===== src/rtl/serial_xor_arbiter_if.sv =====
// rtl/serial_xor_arbiter_if.sv - request/operand/result bundle between two requesters and the serial XOR arbiter
interface serial_xor_arbiter_if #(
    parameter int WIDTH = 8
);
    logic             req0;
    logic [WIDTH-1:0] a0;
    logic [WIDTH-1:0] b0;
    logic             req1;
    logic [WIDTH-1:0] a1;
    logic [WIDTH-1:0] b1;
    logic             gnt0;
    logic             gnt1;
    logic             busy;
    logic             done;
    logic [WIDTH-1:0] z;
    logic             z_owner;

    modport master (
        output req0, a0, b0, req1, a1, b1,
        input  gnt0, gnt1, busy, done, z, z_owner
    );

    modport slave (
        input  req0, a0, b0, req1, a1, b1,
        output gnt0, gnt1, busy, done, z, z_owner
    );
endinterface


===== src/rtl/serial_xor_arbiter.sv =====
// rtl/serial_xor_arbiter.sv - round-robin arbiter sharing one 1-bit xor_gate across two bit-serial XOR requests
module xor_gate (
    input  logic a,
    input  logic b,
    output logic y
);
    xor u_xor (y, a, b);
endmodule

module serial_xor_arbiter #(
    parameter int WIDTH = 8
) (
    input  logic               clock,
    input  logic               reset,
    serial_xor_arbiter_if.slave bus
);
    localparam int CW = (WIDTH > 1) ? $clog2(WIDTH) : 1;
    localparam logic [CW-1:0] CNT_LAST = CW'(WIDTH - 1);

    typedef enum logic [1:0] {IDLE, SHIFT, DONE} state_t;

    state_t           state_q, state_d;
    logic [CW-1:0]    cnt_q, cnt_d;
    logic [WIDTH-1:0] sh_a_q, sh_a_d;
    logic [WIDTH-1:0] sh_b_q, sh_b_d;
    logic [WIDTH-1:0] res_q, res_d;
    logic [WIDTH-1:0] z_q, z_d;
    logic             z_owner_q, z_owner_d;
    logic             owner_q, owner_d;
    logic             rr_last_q, rr_last_d;
    logic             gnt0_q, gnt0_d;
    logic             gnt1_q, gnt1_d;
    logic             busy_q, busy_d;
    logic             done_q, done_d;
    logic             bit_w;
    logic             win;

    xor_gate u_xor_gate (
        .a (sh_a_q[0]),
        .b (sh_b_q[0]),
        .y (bit_w)
    );

    // Requester 1 wins when alone, or when both ask and requester 0 won last.
    assign win = bus.req1 & (~bus.req0 | ~rr_last_q);

    always_comb begin
        state_d   = state_q;
        cnt_d     = cnt_q;
        sh_a_d    = sh_a_q;
        sh_b_d    = sh_b_q;
        res_d     = res_q;
        z_d       = z_q;
        z_owner_d = z_owner_q;
        owner_d   = owner_q;
        rr_last_d = rr_last_q;
        gnt0_d    = 1'b0;
        gnt1_d    = 1'b0;
        done_d    = 1'b0;
        case (state_q)
            IDLE: begin
                if (bus.req0 | bus.req1) begin
                    state_d   = SHIFT;
                    rr_last_d = win;
                    owner_d   = win;
                    sh_a_d    = win ? bus.a1 : bus.a0;
                    sh_b_d    = win ? bus.b1 : bus.b0;
                    cnt_d     = '0;
                    gnt0_d    = ~win;
                    gnt1_d    = win;
                end
            end
            SHIFT: begin
                sh_a_d = sh_a_q >> 1;
                sh_b_d = sh_b_q >> 1;
                res_d  = {bit_w, res_q[WIDTH-1:1]};
                if (cnt_q == CNT_LAST) begin
                    state_d   = DONE;
                    cnt_d     = '0;
                    z_d       = {bit_w, res_q[WIDTH-1:1]};
                    z_owner_d = owner_q;
                    done_d    = 1'b1;
                end else begin
                    cnt_d = cnt_q + CW'(1);
                end
            end
            DONE: begin
                state_d = IDLE;
            end
            default: begin
                state_d = IDLE;
            end
        endcase
        busy_d = (state_d != IDLE);
    end

    always_ff @(posedge clock or posedge reset) begin
        if (reset) begin
            state_q   <= IDLE;
            cnt_q     <= '0;
            sh_a_q    <= '0;
            sh_b_q    <= '0;
            res_q     <= '0;
            z_q       <= '0;
            z_owner_q <= 1'b0;
            owner_q   <= 1'b0;
            rr_last_q <= 1'b1;
            gnt0_q    <= 1'b0;
            gnt1_q    <= 1'b0;
            busy_q    <= 1'b0;
            done_q    <= 1'b0;
        end else begin
            state_q   <= state_d;
            cnt_q     <= cnt_d;
            sh_a_q    <= sh_a_d;
            sh_b_q    <= sh_b_d;
            res_q     <= res_d;
            z_q       <= z_d;
            z_owner_q <= z_owner_d;
            owner_q   <= owner_d;
            rr_last_q <= rr_last_d;
            gnt0_q    <= gnt0_d;
            gnt1_q    <= gnt1_d;
            busy_q    <= busy_d;
            done_q    <= done_d;
        end
    end

    assign bus.gnt0    = gnt0_q;
    assign bus.gnt1    = gnt1_q;
    assign bus.busy    = busy_q;
    assign bus.done    = done_q;
    assign bus.z       = z_q;
    assign bus.z_owner = z_owner_q;
endmodule

===== src/flat_wrapper.sv =====
// flat-port wrapper written by rule: the top's interface ports become plain ports
module serial_xor_arbiter_flat 
#(
    parameter int WIDTH = 8
)
  (clock, reset, bus_req0, bus_a0, bus_b0, bus_req1, bus_a1, bus_b1, bus_gnt0, bus_gnt1, bus_busy, bus_done, bus_z, bus_z_owner);
  serial_xor_arbiter_if #(.WIDTH(WIDTH)) bus_i ();
  input  logic clock;
  input  logic reset;
  input wire logic [$bits(bus_i.req0)-1:0] bus_req0;
  input wire logic [$bits(bus_i.a0)-1:0] bus_a0;
  input wire logic [$bits(bus_i.b0)-1:0] bus_b0;
  input wire logic [$bits(bus_i.req1)-1:0] bus_req1;
  input wire logic [$bits(bus_i.a1)-1:0] bus_a1;
  input wire logic [$bits(bus_i.b1)-1:0] bus_b1;
  output wire logic [$bits(bus_i.gnt0)-1:0] bus_gnt0;
  output wire logic [$bits(bus_i.gnt1)-1:0] bus_gnt1;
  output wire logic [$bits(bus_i.busy)-1:0] bus_busy;
  output wire logic [$bits(bus_i.done)-1:0] bus_done;
  output wire logic [$bits(bus_i.z)-1:0] bus_z;
  output wire logic [$bits(bus_i.z_owner)-1:0] bus_z_owner;
  assign bus_i.req0 = bus_req0;
  assign bus_i.a0 = bus_a0;
  assign bus_i.b0 = bus_b0;
  assign bus_i.req1 = bus_req1;
  assign bus_i.a1 = bus_a1;
  assign bus_i.b1 = bus_b1;
  assign bus_gnt0 = bus_i.gnt0;
  assign bus_gnt1 = bus_i.gnt1;
  assign bus_busy = bus_i.busy;
  assign bus_done = bus_i.done;
  assign bus_z = bus_i.z;
  assign bus_z_owner = bus_i.z_owner;
  serial_xor_arbiter #(.WIDTH(WIDTH)) u_core (.clock(clock), .reset(reset), .bus(bus_i));
endmodule

===== config.mk =====
export PLATFORM = asap7
export DESIGN_NAME = serial_xor_arbiter_flat
export DESIGN_NICKNAME = d
export VERILOG_FILES = /design/src/rtl/serial_xor_arbiter_if.sv /design/src/rtl/serial_xor_arbiter.sv /design/src/flat_wrapper.sv
export SDC_FILE = /design/constraint.sdc
export NUM_CORES = 1
export LEC_CHECK = 0
export ABC_AREA = 1
export ABC_CLOCK_PERIOD_IN_PS = 160
export BUFFER_PORTS_ARGS = -buffer_cell BUFx2_ASAP7_75t_R
export CAP_MARGIN = 5
export CORE_ASPECT_RATIO = 1.5
export CORE_MARGIN = 1.2
export CORE_UTILIZATION = 51
export CORNER = BC
export DETAILED_ROUTE_END_ITERATION = 8
export PLACE_DENSITY_LB_ADDON = 0.1
export SLEW_MARGIN = 20
export SYNTH_ARGS = -nofsm -noshare
export SYNTH_HDL_FRONTEND = slang
export SYNTH_HIERARCHICAL = 1
export SYNTH_MINIMUM_KEEP_SIZE = 0
export SYNTH_SLANG_ARGS = --single-unit

===== constraint.sdc =====
# times in ps, capacitances in fF
create_clock -name clock -period 160 [get_ports clock]
set_input_delay 32 -clock clock [delete_from_list [all_inputs] [get_ports clock]]
set_output_delay 32 -clock clock [all_outputs]
set_load 1 [all_outputs]

# Word level (Yosys, flattened, before mapping)
# Index checks and enable logic that the tools add are counted.
dict set report totals {
  reg_bits 44
  input_bits 36
  out_inout_bits 13
  wordCells 48
}
dict set report op_classes {
  addsub 1
  n_eq_ne 3
  n_mux 18
  n_bitwise 7
  n_reduce_logical 6
}
# operator n
set op_table {}
lappend op_table {{two-way mux 8 bit} 4}
lappend op_table {{case mux 8 bit (2 select lines)} 2}
lappend op_table {{two-way mux 1 bit} 6}
lappend op_table {{two-way mux 3 bit} 2}
lappend op_table {{case mux 3 bit (2 select lines)} 1}
lappend op_table {{AND reduction 2 bit} 3}
lappend op_table {{two-way mux 2 bit} 2}
lappend op_table {{case mux 2 bit (2 select lines)} 1}
lappend op_table {{nonzero test 2 bit} 2}
lappend op_table {{adder 3 x 1 -> 3 bit (second input constant)} 1}
lappend op_table {{== test 3 bit (second input constant)} 1}
lappend op_table {{NOT 1 bit} 3}
lappend op_table {{== test 2 x 1 -> 1 bit (second input constant)} 1}
lappend op_table {{zero test 2 bit} 1}
lappend op_table {{!= test 2 x 1 -> 1 bit (second input constant)} 1}
lappend op_table {{OR 1 bit} 2}
lappend op_table {{bitwise AND 1 bit} 1}
lappend op_table {{bitwise XOR 1 bit} 1}

# Logic depth before layout (Yosys ltp)
# Gate-level depths: netlist of the first run.
dict set report depth {
  ltp_word 6
  depth_mapped 7
  depth_no_buf 5
}

# By module
# The synthesis of the first run kept the hierarchy.
# module n_inst cells_each area_each_um2 seq_area_each_um2
set modules_own_cells {}
lappend modules_own_cells {serial_xor_arbiter 1 271 35.488 15.921}
lappend modules_own_cells {xor_gate 1 1 0.175 0.000}

# Worst setup path before layout of the first run
# OpenSTA, ideal clock, no wires.
dict set report synth_path {
  path_kind {reg-to-reg}
  startpoint {reg u_core.state_q[0]}
  endpoint {reg u_core.sh_b_q[0]}
  setup_time_ps 14.9
  arrival_ps 159.6
  required_ps 145.1
  setup_slack_ps -14.6
  stages_incl_launch_ff 6
  cell_sequence {DFFASRHQNx1 INVx1 OAI21x1 BUFx6f AOI21x1 NAND2x2}
}
dict set report synth_via {
  elab_chain_cells 3
  word_cells_on_any_way 6
}
# item line_no
set synth_rtl {}
lappend synth_rtl {{start: declaration} serial_xor_arbiter.sv:22} ;# state_t state_q, state_d;
lappend synth_rtl {{start signal: assignment} serial_xor_arbiter.sv:113} ;# state_q <= state_d;
lappend synth_rtl {{zero test 2 bit / == test 2 x 1 -> 1 bit (equally long branches)} serial_xor_arbiter.sv:60} ;# case (state_q)
lappend synth_rtl {{!= test 2 x 1 -> 1 bit (no source line) / nonzero test 2 bit (equally long branches)} --}
lappend synth_rtl {{AND reduction 2 bit (no source line)} --}
lappend synth_rtl {{end signal: assignment} serial_xor_arbiter.sv:102} ;# sh_b_q <= '0;
lappend synth_rtl {{end signal: assignment} serial_xor_arbiter.sv:116} ;# sh_b_q <= sh_b_d;
lappend synth_rtl {{end: declaration} serial_xor_arbiter.sv:25} ;# logic [WIDTH-1:0] sh_b_q, sh_b_d;
# Parallel ways exist; a longest one is shown, timed or not.
# A chain may end at the register's enable or synchronous reset.

# Final worst setup path of the first run
dict set report layout_path {
  startpoint {reg u_core.state_q[0]}
  endpoint {reg u_core.cnt_q[0]}
}
dict set report layout_via {
  elab_chain_cells 3
  word_cells_on_any_way 6
}
# item line_no
set layout_rtl {}
lappend layout_rtl {{zero test 2 bit / == test 2 x 1 -> 1 bit (equally long branches)} serial_xor_arbiter.sv:60}
lappend layout_rtl {{!= test 2 x 1 -> 1 bit (no source line) / nonzero test 2 bit (equally long branches)} --}
lappend layout_rtl {{AND reduction 2 bit (no source line)} --}
lappend layout_rtl {{end signal: assignment} serial_xor_arbiter.sv:114} ;# cnt_q <= cnt_d;
lappend layout_rtl {{end: declaration} serial_xor_arbiter.sv:23} ;# logic [CW-1:0] cnt_q, cnt_d;
# Parallel ways exist; a longest one is shown, timed or not.

==> impl_metrics.env, run 1 <==
export IMPL_status="finished clean"
export IMPL_finalHoldViolations=0
export IMPL_drive_gt1_share_pct=22.3
export IMPL_die_h_um=12.6
export IMPL_cp_required_ps=187
export IMPL_routed_wl_um=628
export IMPL_maxSlewViolCount=0
export IMPL_cts_buffers=5
export IMPL_yosysSeqAreaShare_pct=44.6
export IMPL_rsz0062_at_grt="no"
export IMPL_synth_fa_ha_area_share_pct=0
export IMPL_drt_pass1_iterations=2
export IMPL_hold_class="in2reg"
export IMPL_wl_m3_um=353
export IMPL_relSlewSlack_pct=78.0
export IMPL_clock_latency_ps=40
export IMPL_p_leak_nw=19.4
export IMPL_max_freq_mhz=6410
export IMPL_synth_compound_area_share_pct=27.9
export IMPL_stdcell_area_um2=44.7
export IMPL_htree_levels=2
export IMPL_placed_cells=437
export IMPL_grt_pass1_vias=2548
export IMPL_start_util_pct=52.9
export IMPL_end_kind="register"
export IMPL_drt_iter0_drc=23
export IMPL_grt_ovfl_total=0
export IMPL_setup_viol=0
export IMPL_whs_ps=2.31
export IMPL_p_per_area_nw_per_um2=41200
export IMPL_dr_wl_m4_um=55
export IMPL_synthCells=272
export IMPL_dieWidth_um=9.23
export IMPL_final_nets=411
export IMPL_max_cap_violations=0
export IMPL_ys_ff_latch=42
export IMPL_route_top_layer_used="M5"
export IMPL_via_per_inst=5.44
export IMPL_final_cell_mix="INVx1, BUFx2, OAI21x1, DFFASRHQNx1, TIEHIx1"
export IMPL_gp_congestion=0.511
export IMPL_crit_path_start_kind="register"
export IMPL_area_growth_pct=25.4
export IMPL_fp_row_count=37
export IMPL_fillers=422
export IMPL_grt_max_degree=21
export IMPL_synth_comb_area_leader="compound AO/OA/AOI/OAI gates"
export IMPL_final_common_cell="INVx1"
export IMPL_clkTransAtPathRegs_ps=27
export IMPL_io_buffers=48
export IMPL_drc=0
export IMPL_place_area_um2=43.7
export IMPL_worstSetupPathType="reg2reg"
export IMPL_synth_avg_cell_area_um2=0.131
export IMPL_ys_types=19
export IMPL_period_share_pct=97.5
export IMPL_core_area_um2=67.4
export IMPL_max_vdd_ir_drop_mv=8.24
export IMPL_final_cell_count_no_fill=450
export IMPL_post_route_min_period_ps=156
export IMPL_wl_m2_um=193
export IMPL_fin_tns_setup_ps=0
export IMPL_cp_data_arrival_time_ps=183
export IMPL_io_pins=49
export IMPL_skew_ps=3.46
export IMPL_detail_route_antenna_nets=0
export IMPL_diodes=0
export IMPL_die_area_um2=117
export IMPL_power_mw=1.84
export IMPL_hpwl_um=508
export IMPL_grt_usage_pct=7.25
export IMPL_synth_xor_area_share_pct=0.491
export IMPL_vias=2448
export IMPL_clkSinkCount=42
export IMPL_cts_root_buf="BUFx2"
export IMPL_grt_first_pass_wirelength_um=1110
export IMPL_yosys_warnings=34
export IMPL_crit_path_max_fanout=18
export IMPL_syn_area_um2=35.7
export IMPL_clock_path_buffers=2
export IMPL_cts_tree="built"
export IMPL_synth_simple_gate_area_share_pct=15.2
export IMPL_wl_per_cell_um=1.40
export IMPL_worstMarginPinSlew_ps=70.4
==> Yosys cell counts (all sizes together) <==
cell	number	area, µm²
AND2	2	0.175
AO21	8	0.700
AOI21	30	3.50
AOI211	1	0.175
BUF	12	1.09
DFFASRHQN	42	15.9
INV	69	3.05
NAND2	24	2.22
NOR2	33	2.95
OA21	1	0.102
OAI21	47	5.48
OR3	1	0.0875
TIEHI	1	0.0437
XOR2	1	0.175
==> power breakdown <==
group	switching (mW)	internal, mW
Clock	0.127	0.0617
Sequential	0.122	0.587
Combinational	0.574	0.371
Total	0.823	1.02
==> metrics by stage <==
| stage | util, % | setup slack, ps |
|---|---|---|
| floorplan | - | -1.70 |
| CTS | 65.8 | 0.203 |
| global route | 66.3 | 0.686 |
| finish | 66.3 | 4.00 |
| detailed placement | 64.8 | 4.21 |
| global placement | 64.8 | 5.96 |
==> critical path: stages, from the launching register on <==
cell and delay, ps:
DFFASRHQNx1 53, INVx2 12, BUFx3 17, OAI21x1 10, BUFx6f 20, OA21x2 22
==> final timing paths <==
kind	start	endpoint	slack [ps]	cells past startpoint
min in group asynchronous	reset	u_core/bus.gnt0	13	3
max reg2reg	u_core/state_q[0]	u_core/cnt_q[0]	4	5
max	u_core/state_q[0]	u_core/cnt_q[0]	4	5
min	bus_b1[7]	u_core/sh_b_q[7]	2	3
min reg2reg	u_core/res_q[1]	u_core/bus.z[0]	39	1
max in group asynchronous	reset	u_core/sh_b_q[3]	91	4
==> cell families (layout without fill, tap and decap cells) <==
group	after synthesis	after routing
AO/OA/AOI/OAI	87	87
buffers and inverters	81	144
AND/OR/NAND/NOR	60	60
flip-flops	42	42
XOR/XNOR	1	1
other	1	42
==> layer usage <==
layer	track usage, %	up-vias
M1	-	984
M2	13.4	1314
M3	16.4	125
M4	2.87	25
M5	2.53	0
M6	0	0
M7	0	-
==> sequential cells by signal, indices dropped and copies added, names as in the netlist <==
signal,count
u_core/bus.gnt1,1
u_core/cnt_q,3
u_core/bus.busy,1
u_core/res_q,7
u_core/rr_last_q,1
u_core/sh_a_q,8
u_core/bus.z,8
u_core/owner_q,1
u_core/bus.done,1
u_core/bus.z_owner,1
u_core/state_q,1
u_core/bus.gnt0,1
u_core/sh_b_q,8
==> what timing repair did <==
item,4_1_cts,5_1_grt
hold buffers,0,2
endpoints found under the setup margin,1,6
hold endpoints to repair,0,3
gates resized for setup,0,0
setup buffers,1,2
==> final cells by class <==
class	count	area, µm²	area share, %
Sequential cell	42	15.9	35.6
Multi-Input combinational cell	148	15.6	34.8
Timing Repair Buffer	67	5.60	12.5
Inverter	69	3.06	6.85
Tap cell	74	2.16	4.83
Tie cell	42	1.84	4.11
Clock buffer	7	0.510	1.14
Clock inverter	1	0.0729	0.163
Power figures use the tool's default switching activity.
==> run 2: changes to the inputs <==
ABC_CLOCK_PERIOD_IN_PS = 200   (was 160)
CORE_UTILIZATION = 54   (was 51)
TNS_END_PERCENT = 50   (was not set)
clock period = 200 ps   (was 160 ps; I/O delays follow)
==> run 2 against run 1 <==
Via count fell by 3.3%. Register-to-register slack better by 11 ps. Critical path type is now reg2out. Clock power fell by 15%. Hold slack improved by 8.5 ps. Core utilization rose by 2.2 points. Final area shrank 1.9%. Clock-buffer cell count shrank 1. Global-route usage is 0.082 points lower.
==> impl_metrics.env, run 2 (synthesized netlist as in run 1, its figures left out) <==
export IMPL_clkSinkCount=42
export IMPL_regArea_um2=15.9
export IMPL_relSlewSlack_pct=62.2
export IMPL_max_cap_violations=0
export IMPL_postCtsHoldBufs=0
export IMPL_dieWidth_um=9.04
export IMPL_diodes=0
export IMPL_cp_data_arrival_time_ps=150
export IMPL_cts_tree="built"
export IMPL_rr_endpoint="u_core/sh_b_q[0]"
export IMPL_status="finished clean"
export IMPL_min_to="u_core/sh_a_q[7]"
export IMPL_via_per_inst=5.37
export IMPL_start_util_pct=55.7
export IMPL_hpwl_um=484
export IMPL_clock_path_buffers=2
export IMPL_p_leak_nw=18.6
export IMPL_vias=2366
export IMPL_die_area_um2=112
export IMPL_hold_start="bus_a1[7]"
export IMPL_period_share_pct=95.0
export IMPL_cts_resized=0
export IMPL_final_nets=405
export IMPL_io_buffers=48
export IMPL_wl_m3_um=314
export IMPL_grt_usage_pct=7.17
export IMPL_wl_per_cell_um=1.32
export IMPL_r2r_start="u_core/state_q[0]"
export IMPL_cts_root_buf="BUFx2"
export IMPL_skew_ps=3.17
export IMPL_hold_class="in2reg"
export IMPL_setup_slack_ps=9.95
export IMPL_grt_first_pass_wirelength_um=1030
export IMPL_die_h_um=12.4
export IMPL_gp_congestion=0.490
export IMPL_drt_pass1_iterations=2
export IMPL_fin_tns_setup_ps=0
export IMPL_placed_cells=434
export IMPL_end_kind="output port"
export IMPL_post_route_min_period_ps=190
export IMPL_p_per_area_nw_per_um2=33000
export IMPL_post_cts_setup_buffers=0
export IMPL_final_cell_mix="INVx1, BUFx2, OAI21x1, DFFASRHQNx1, TIEHIx1"
export IMPL_worstPathCellList="BUFx3 > INVx1 > BUFx2"
export IMPL_power_mw=1.45
export IMPL_final_common_cell="INVx1"
export IMPL_worstMarginPinSlew_ps=121
export IMPL_htree_levels=2
export IMPL_max_freq_mhz=5260
export IMPL_fillers=402
export IMPL_drc=0
export IMPL_routed_wl_um=584
export IMPL_area_growth_pct=23.1
export IMPL_max_stage_delay_ps=55
export IMPL_finalHoldViolations=0
export IMPL_cpMaxStageDelayCell="DFFASRHQNx1"
export IMPL_fp_row_count=36
export IMPL_clock_latency_ps=39
export IMPL_crit_path_max_fanout=8
export IMPL_detail_route_antenna_nets=0
export IMPL_final_cell_count_no_fill=441
export IMPL_grt_pass1_vias=2387
export IMPL_r2r_setup_slack_ps=15
export IMPL_worstSetupPathType="reg2out"
export IMPL_clkTransAtPathRegs_ps=27
export IMPL_reg2regPathDepth=6
export IMPL_cts_buffers=5
export IMPL_dr_wl_m4_um=59
export IMPL_crit_path_start_kind="register"
export IMPL_max_vdd_ir_drop_mv=8.07
export IMPL_io_pins=49
export IMPL_dp_slack_ps=22.4
export IMPL_core_area_um2=64.0
export IMPL_multi_input_area_um2=15.6
export IMPL_grt_max_degree=17
export IMPL_cp_required_ps=160
export IMPL_wl_m2_um=186
export IMPL_grt_ovfl_total=0
export IMPL_maxSlewViolCount=0
export IMPL_whs_path_depth=3
export IMPL_rsz0062_at_grt="no"
export IMPL_setup_viol=0
export IMPL_drive_gt1_share_pct=20.6
export IMPL_drt_iter0_drc=12
export IMPL_crit_start="u_core/bus.done"
run 2: changes by cell type in the layout (fill, tap and decap cells not counted):
cell and change:
BUFx6f -5, BUFx2 -4, BUFx8 +1, INVx1 +1, INVx2 -1, BUFx3 +1
run 2: per-stage QoR:
stage | hold WS, ps | instance area [µm²] | util, %
final | 10.8 | 43.9 | 68.5
after global placement | 39.4 | 43.3 | 67.6
after floorplan | 36.8 | 37.5 | -
after global routing | 9.23 | 43.9 | 68.5
after detailed placement | 39.3 | 43.3 | 67.6
after CTS | 9.99 | 43.9 | 68.5
run 2: how the worst max path moves through the flow:
| stage | endpoint | cells after the start |
|---|---|---|
| 6_report | bus_done | 3 |
| 5_1_grt | bus_done | 3 |
| 4_1_cts | bus_done | 3 |
| 3_5_place_dp | u_core/cnt_q[1] | 5 |
| 3_3_place_gp | u_core/cnt_q[1] | 5 |
| 2_1_floorplan | u_core/sh_b_q[0] | 5 |
run 2: final cells by class:
type	instances	area share, %
Clock buffer	6	1.23
Clock inverter	1	0.166
Inverter	69	6.94
Multi-Input combinational cell	148	35.4
Sequential cell	42	36.3
Tap cell	72	4.78
Tie cell	42	4.19
Timing Repair Buffer	61	11.0
run 2: worst max-delay path: cells and delay by family (launching register included):
family	cells	cell delay, ps
buf+inv	3	56
flops	1	55
run 2: power breakdown:
group,internal [mW],switching [mW]
combinational,0.272,0.448
sequential,0.470,0.0975
clock,0.0592,0.0999
run 2: metal layers:
metal	track usage (%)	up-vias	share of wire, %
M1	-	973	-
M2	13.7	1274	32
M3	15.7	93	54
M4	2.80	26	10
M5	2.73	0	4.1
M6	0	0	0
M7	0	-	0
==> run 3: changes to the inputs <==
CTS_BUF_LIST = BUFx16f_ASAP7_75t_R   (was not set)
RECOVER_POWER = 50   (was not set)
==> run 3 against run 2 <==
Register-to-register slack better by 2 ps. Via count up 0.51%. Fmax up 4.1%. Cell count is the same. Clock skew is 0.70 ps lower. Sequential share of layout area down 0.87 points. Final area grew 2.5%. Critical path depth grew 3. Largest cell class unchanged. Highest routed layer unchanged. Hold slack improved by 11 ps.
==> impl_metrics.env, run 3 (synthesized netlist as in run 1, its figures left out) <==
export IMPL_area_growth_pct=26.1
export IMPL_crit_path_start_kind="register"
export IMPL_cts_tree="built"
export IMPL_clock_latency_ps=32
export IMPL_drt_pass1_iterations=2
export IMPL_io_pins=49
export IMPL_wl_per_cell_um=1.33
export IMPL_hold_class="in2reg"
export IMPL_setup_viol=0
export IMPL_period_share_pct=91.3
export IMPL_fin_tns_setup_ps=0
export IMPL_max_vdd_ir_drop_mv=11.0
export IMPL_cts_resized=0
export IMPL_swShare_pct=40.6
export IMPL_grt_usage_pct=7.22
export IMPL_grt_max_degree=17
export IMPL_grt_pass1_vias=2406
export IMPL_vias=2378
export IMPL_fp_row_count=36
export IMPL_diodes=0
export IMPL_crit_path_max_fanout=16
export IMPL_start_util_pct=55.7
export IMPL_status="finished clean"
export IMPL_cts_buffers=5
export IMPL_relSlewSlack_pct=61.8
export IMPL_gp_congestion=0.490
export IMPL_stdcell_area_um2=45.0
export IMPL_maxSlewViolCount=0
export IMPL_drive_gt1_share_pct=20.6
export IMPL_end_kind="register"
export IMPL_place_area_um2=43.3
export IMPL_grt_ovfl_total=0
export IMPL_postCtsHoldBufs=0
export IMPL_setup_slack_ps=17.5
export IMPL_route_top_layer_used="M5"
export IMPL_clock_path_buffers=2
export IMPL_die_area_um2=112
export IMPL_power_mw=1.65
export IMPL_drt_iter0_drc=13
export IMPL_p_leak_nw=19.8
export IMPL_p_per_area_nw_per_um2=36600
export IMPL_skew_ps=2.47
export IMPL_dieWidth_um=9.04
export IMPL_p_clk_share_pct=21.6
export IMPL_grt_first_pass_wirelength_um=1030
export IMPL_max_freq_mhz=5480
export IMPL_core_area_um2=64.0
export IMPL_finalHoldViolations=0
export IMPL_clkTransAtPathRegs_ps=9
export IMPL_seq_power_share_pct=34.7
export IMPL_wl_m3_um=316
export IMPL_post_cts_setup_buffers=0
export IMPL_routed_wl_um=588
export IMPL_wl_m2_um=186
export IMPL_detail_route_antenna_nets=0
export IMPL_die_h_um=12.4
export IMPL_via_per_inst=5.39
export IMPL_utilization_pct=70.2
export IMPL_pwr_share_comb_pct=43.7
export IMPL_io_buffers=48
export IMPL_cp_required_ps=217
export IMPL_cp_data_arrival_time_ps=199
export IMPL_clkSinkCount=42
export IMPL_p_int_mw=0.978
export IMPL_p_sw_mw=0.670
export IMPL_cts_root_buf="BUFx16f"
export IMPL_worstSetupPathType="reg2reg"
export IMPL_dp_slack_ps=22.4
export IMPL_hpwl_um=484
export IMPL_htree_levels=2
export IMPL_final_common_cell="INVx1"
export IMPL_final_cell_mix="INVx1, BUFx2, OAI21x1, DFFASRHQNx1, TIEHIx1"
export IMPL_final_nets=405
export IMPL_dr_wl_m4_um=58
export IMPL_drc=0
export IMPL_worstMarginPinSlew_ps=122
export IMPL_max_cap_violations=0
export IMPL_post_route_min_period_ps=183
export IMPL_rsz0062_at_grt="no"
## run 3: power groups by stage
stage	sequential, mW	clock, mW	combinational (mW)
after floorplan	0.566	0	0.616
after global placement	0.576	0	0.719
after detailed placement	0.578	0	0.726
after CTS	0.573	0.358	0.728
after global routing	0.580	0.370	0.762
final	0.572	0.356	0.719
## run 3: worst paths after layout
check	start	to	slack, ps	cells after the start
min in group asynchronous	reset	u_core/res_q[4]	26	2
worst min-delay path	bus_a1[7]	u_core/sh_a_q[7]	22	3
max in group asynchronous	reset	u_core/sh_b_q[6]	110	3
worst min register to register	u_core/res_q[1]	u_core/bus.z[0]	39	1
worst max register to register	u_core/state_q[0]	u_core/sh_b_q[0]	17	6
worst max-delay path	u_core/state_q[0]	u_core/sh_b_q[0]	17	6
## run 3: worst max-delay path: stages (launching register included)
cell,delay (ps)
DFFASRHQNx1,51
INVx1,31
NAND2x1,13
BUFx3,29
NOR2x1,15
AOI21x1,12
NAND2x2,11
## run 3: cell type report
cell class,count,area [µm²]
fillers,388,19.1
flip-flops and latches,42,15.9
multi-input cells,148,15.6
repair buffers,61,4.77
inverters,69,3.05
well taps,72,2.10
tie cells,42,1.84
clock buffers,5,1.60
clock inverters,2,0.131
## run 3: metrics by stage
step           instances  hold WS, ps
6_report             441         21.9
5_1_grt              441         20.9
4_1_cts              441         21.1
3_5_place_dp         434         39.3
3_3_place_gp         434         39.4
2_1_floorplan        313         36.8
## run 3: metal layers
metal / vias to the layer above / global-route usage, %
M7: - / 0
M5: 0 / 2.73
M4: 23 / 3.03
M6: 0 / 0
M1: 972 / -
M2: 1281 / 13.8
M3: 102 / 15.7
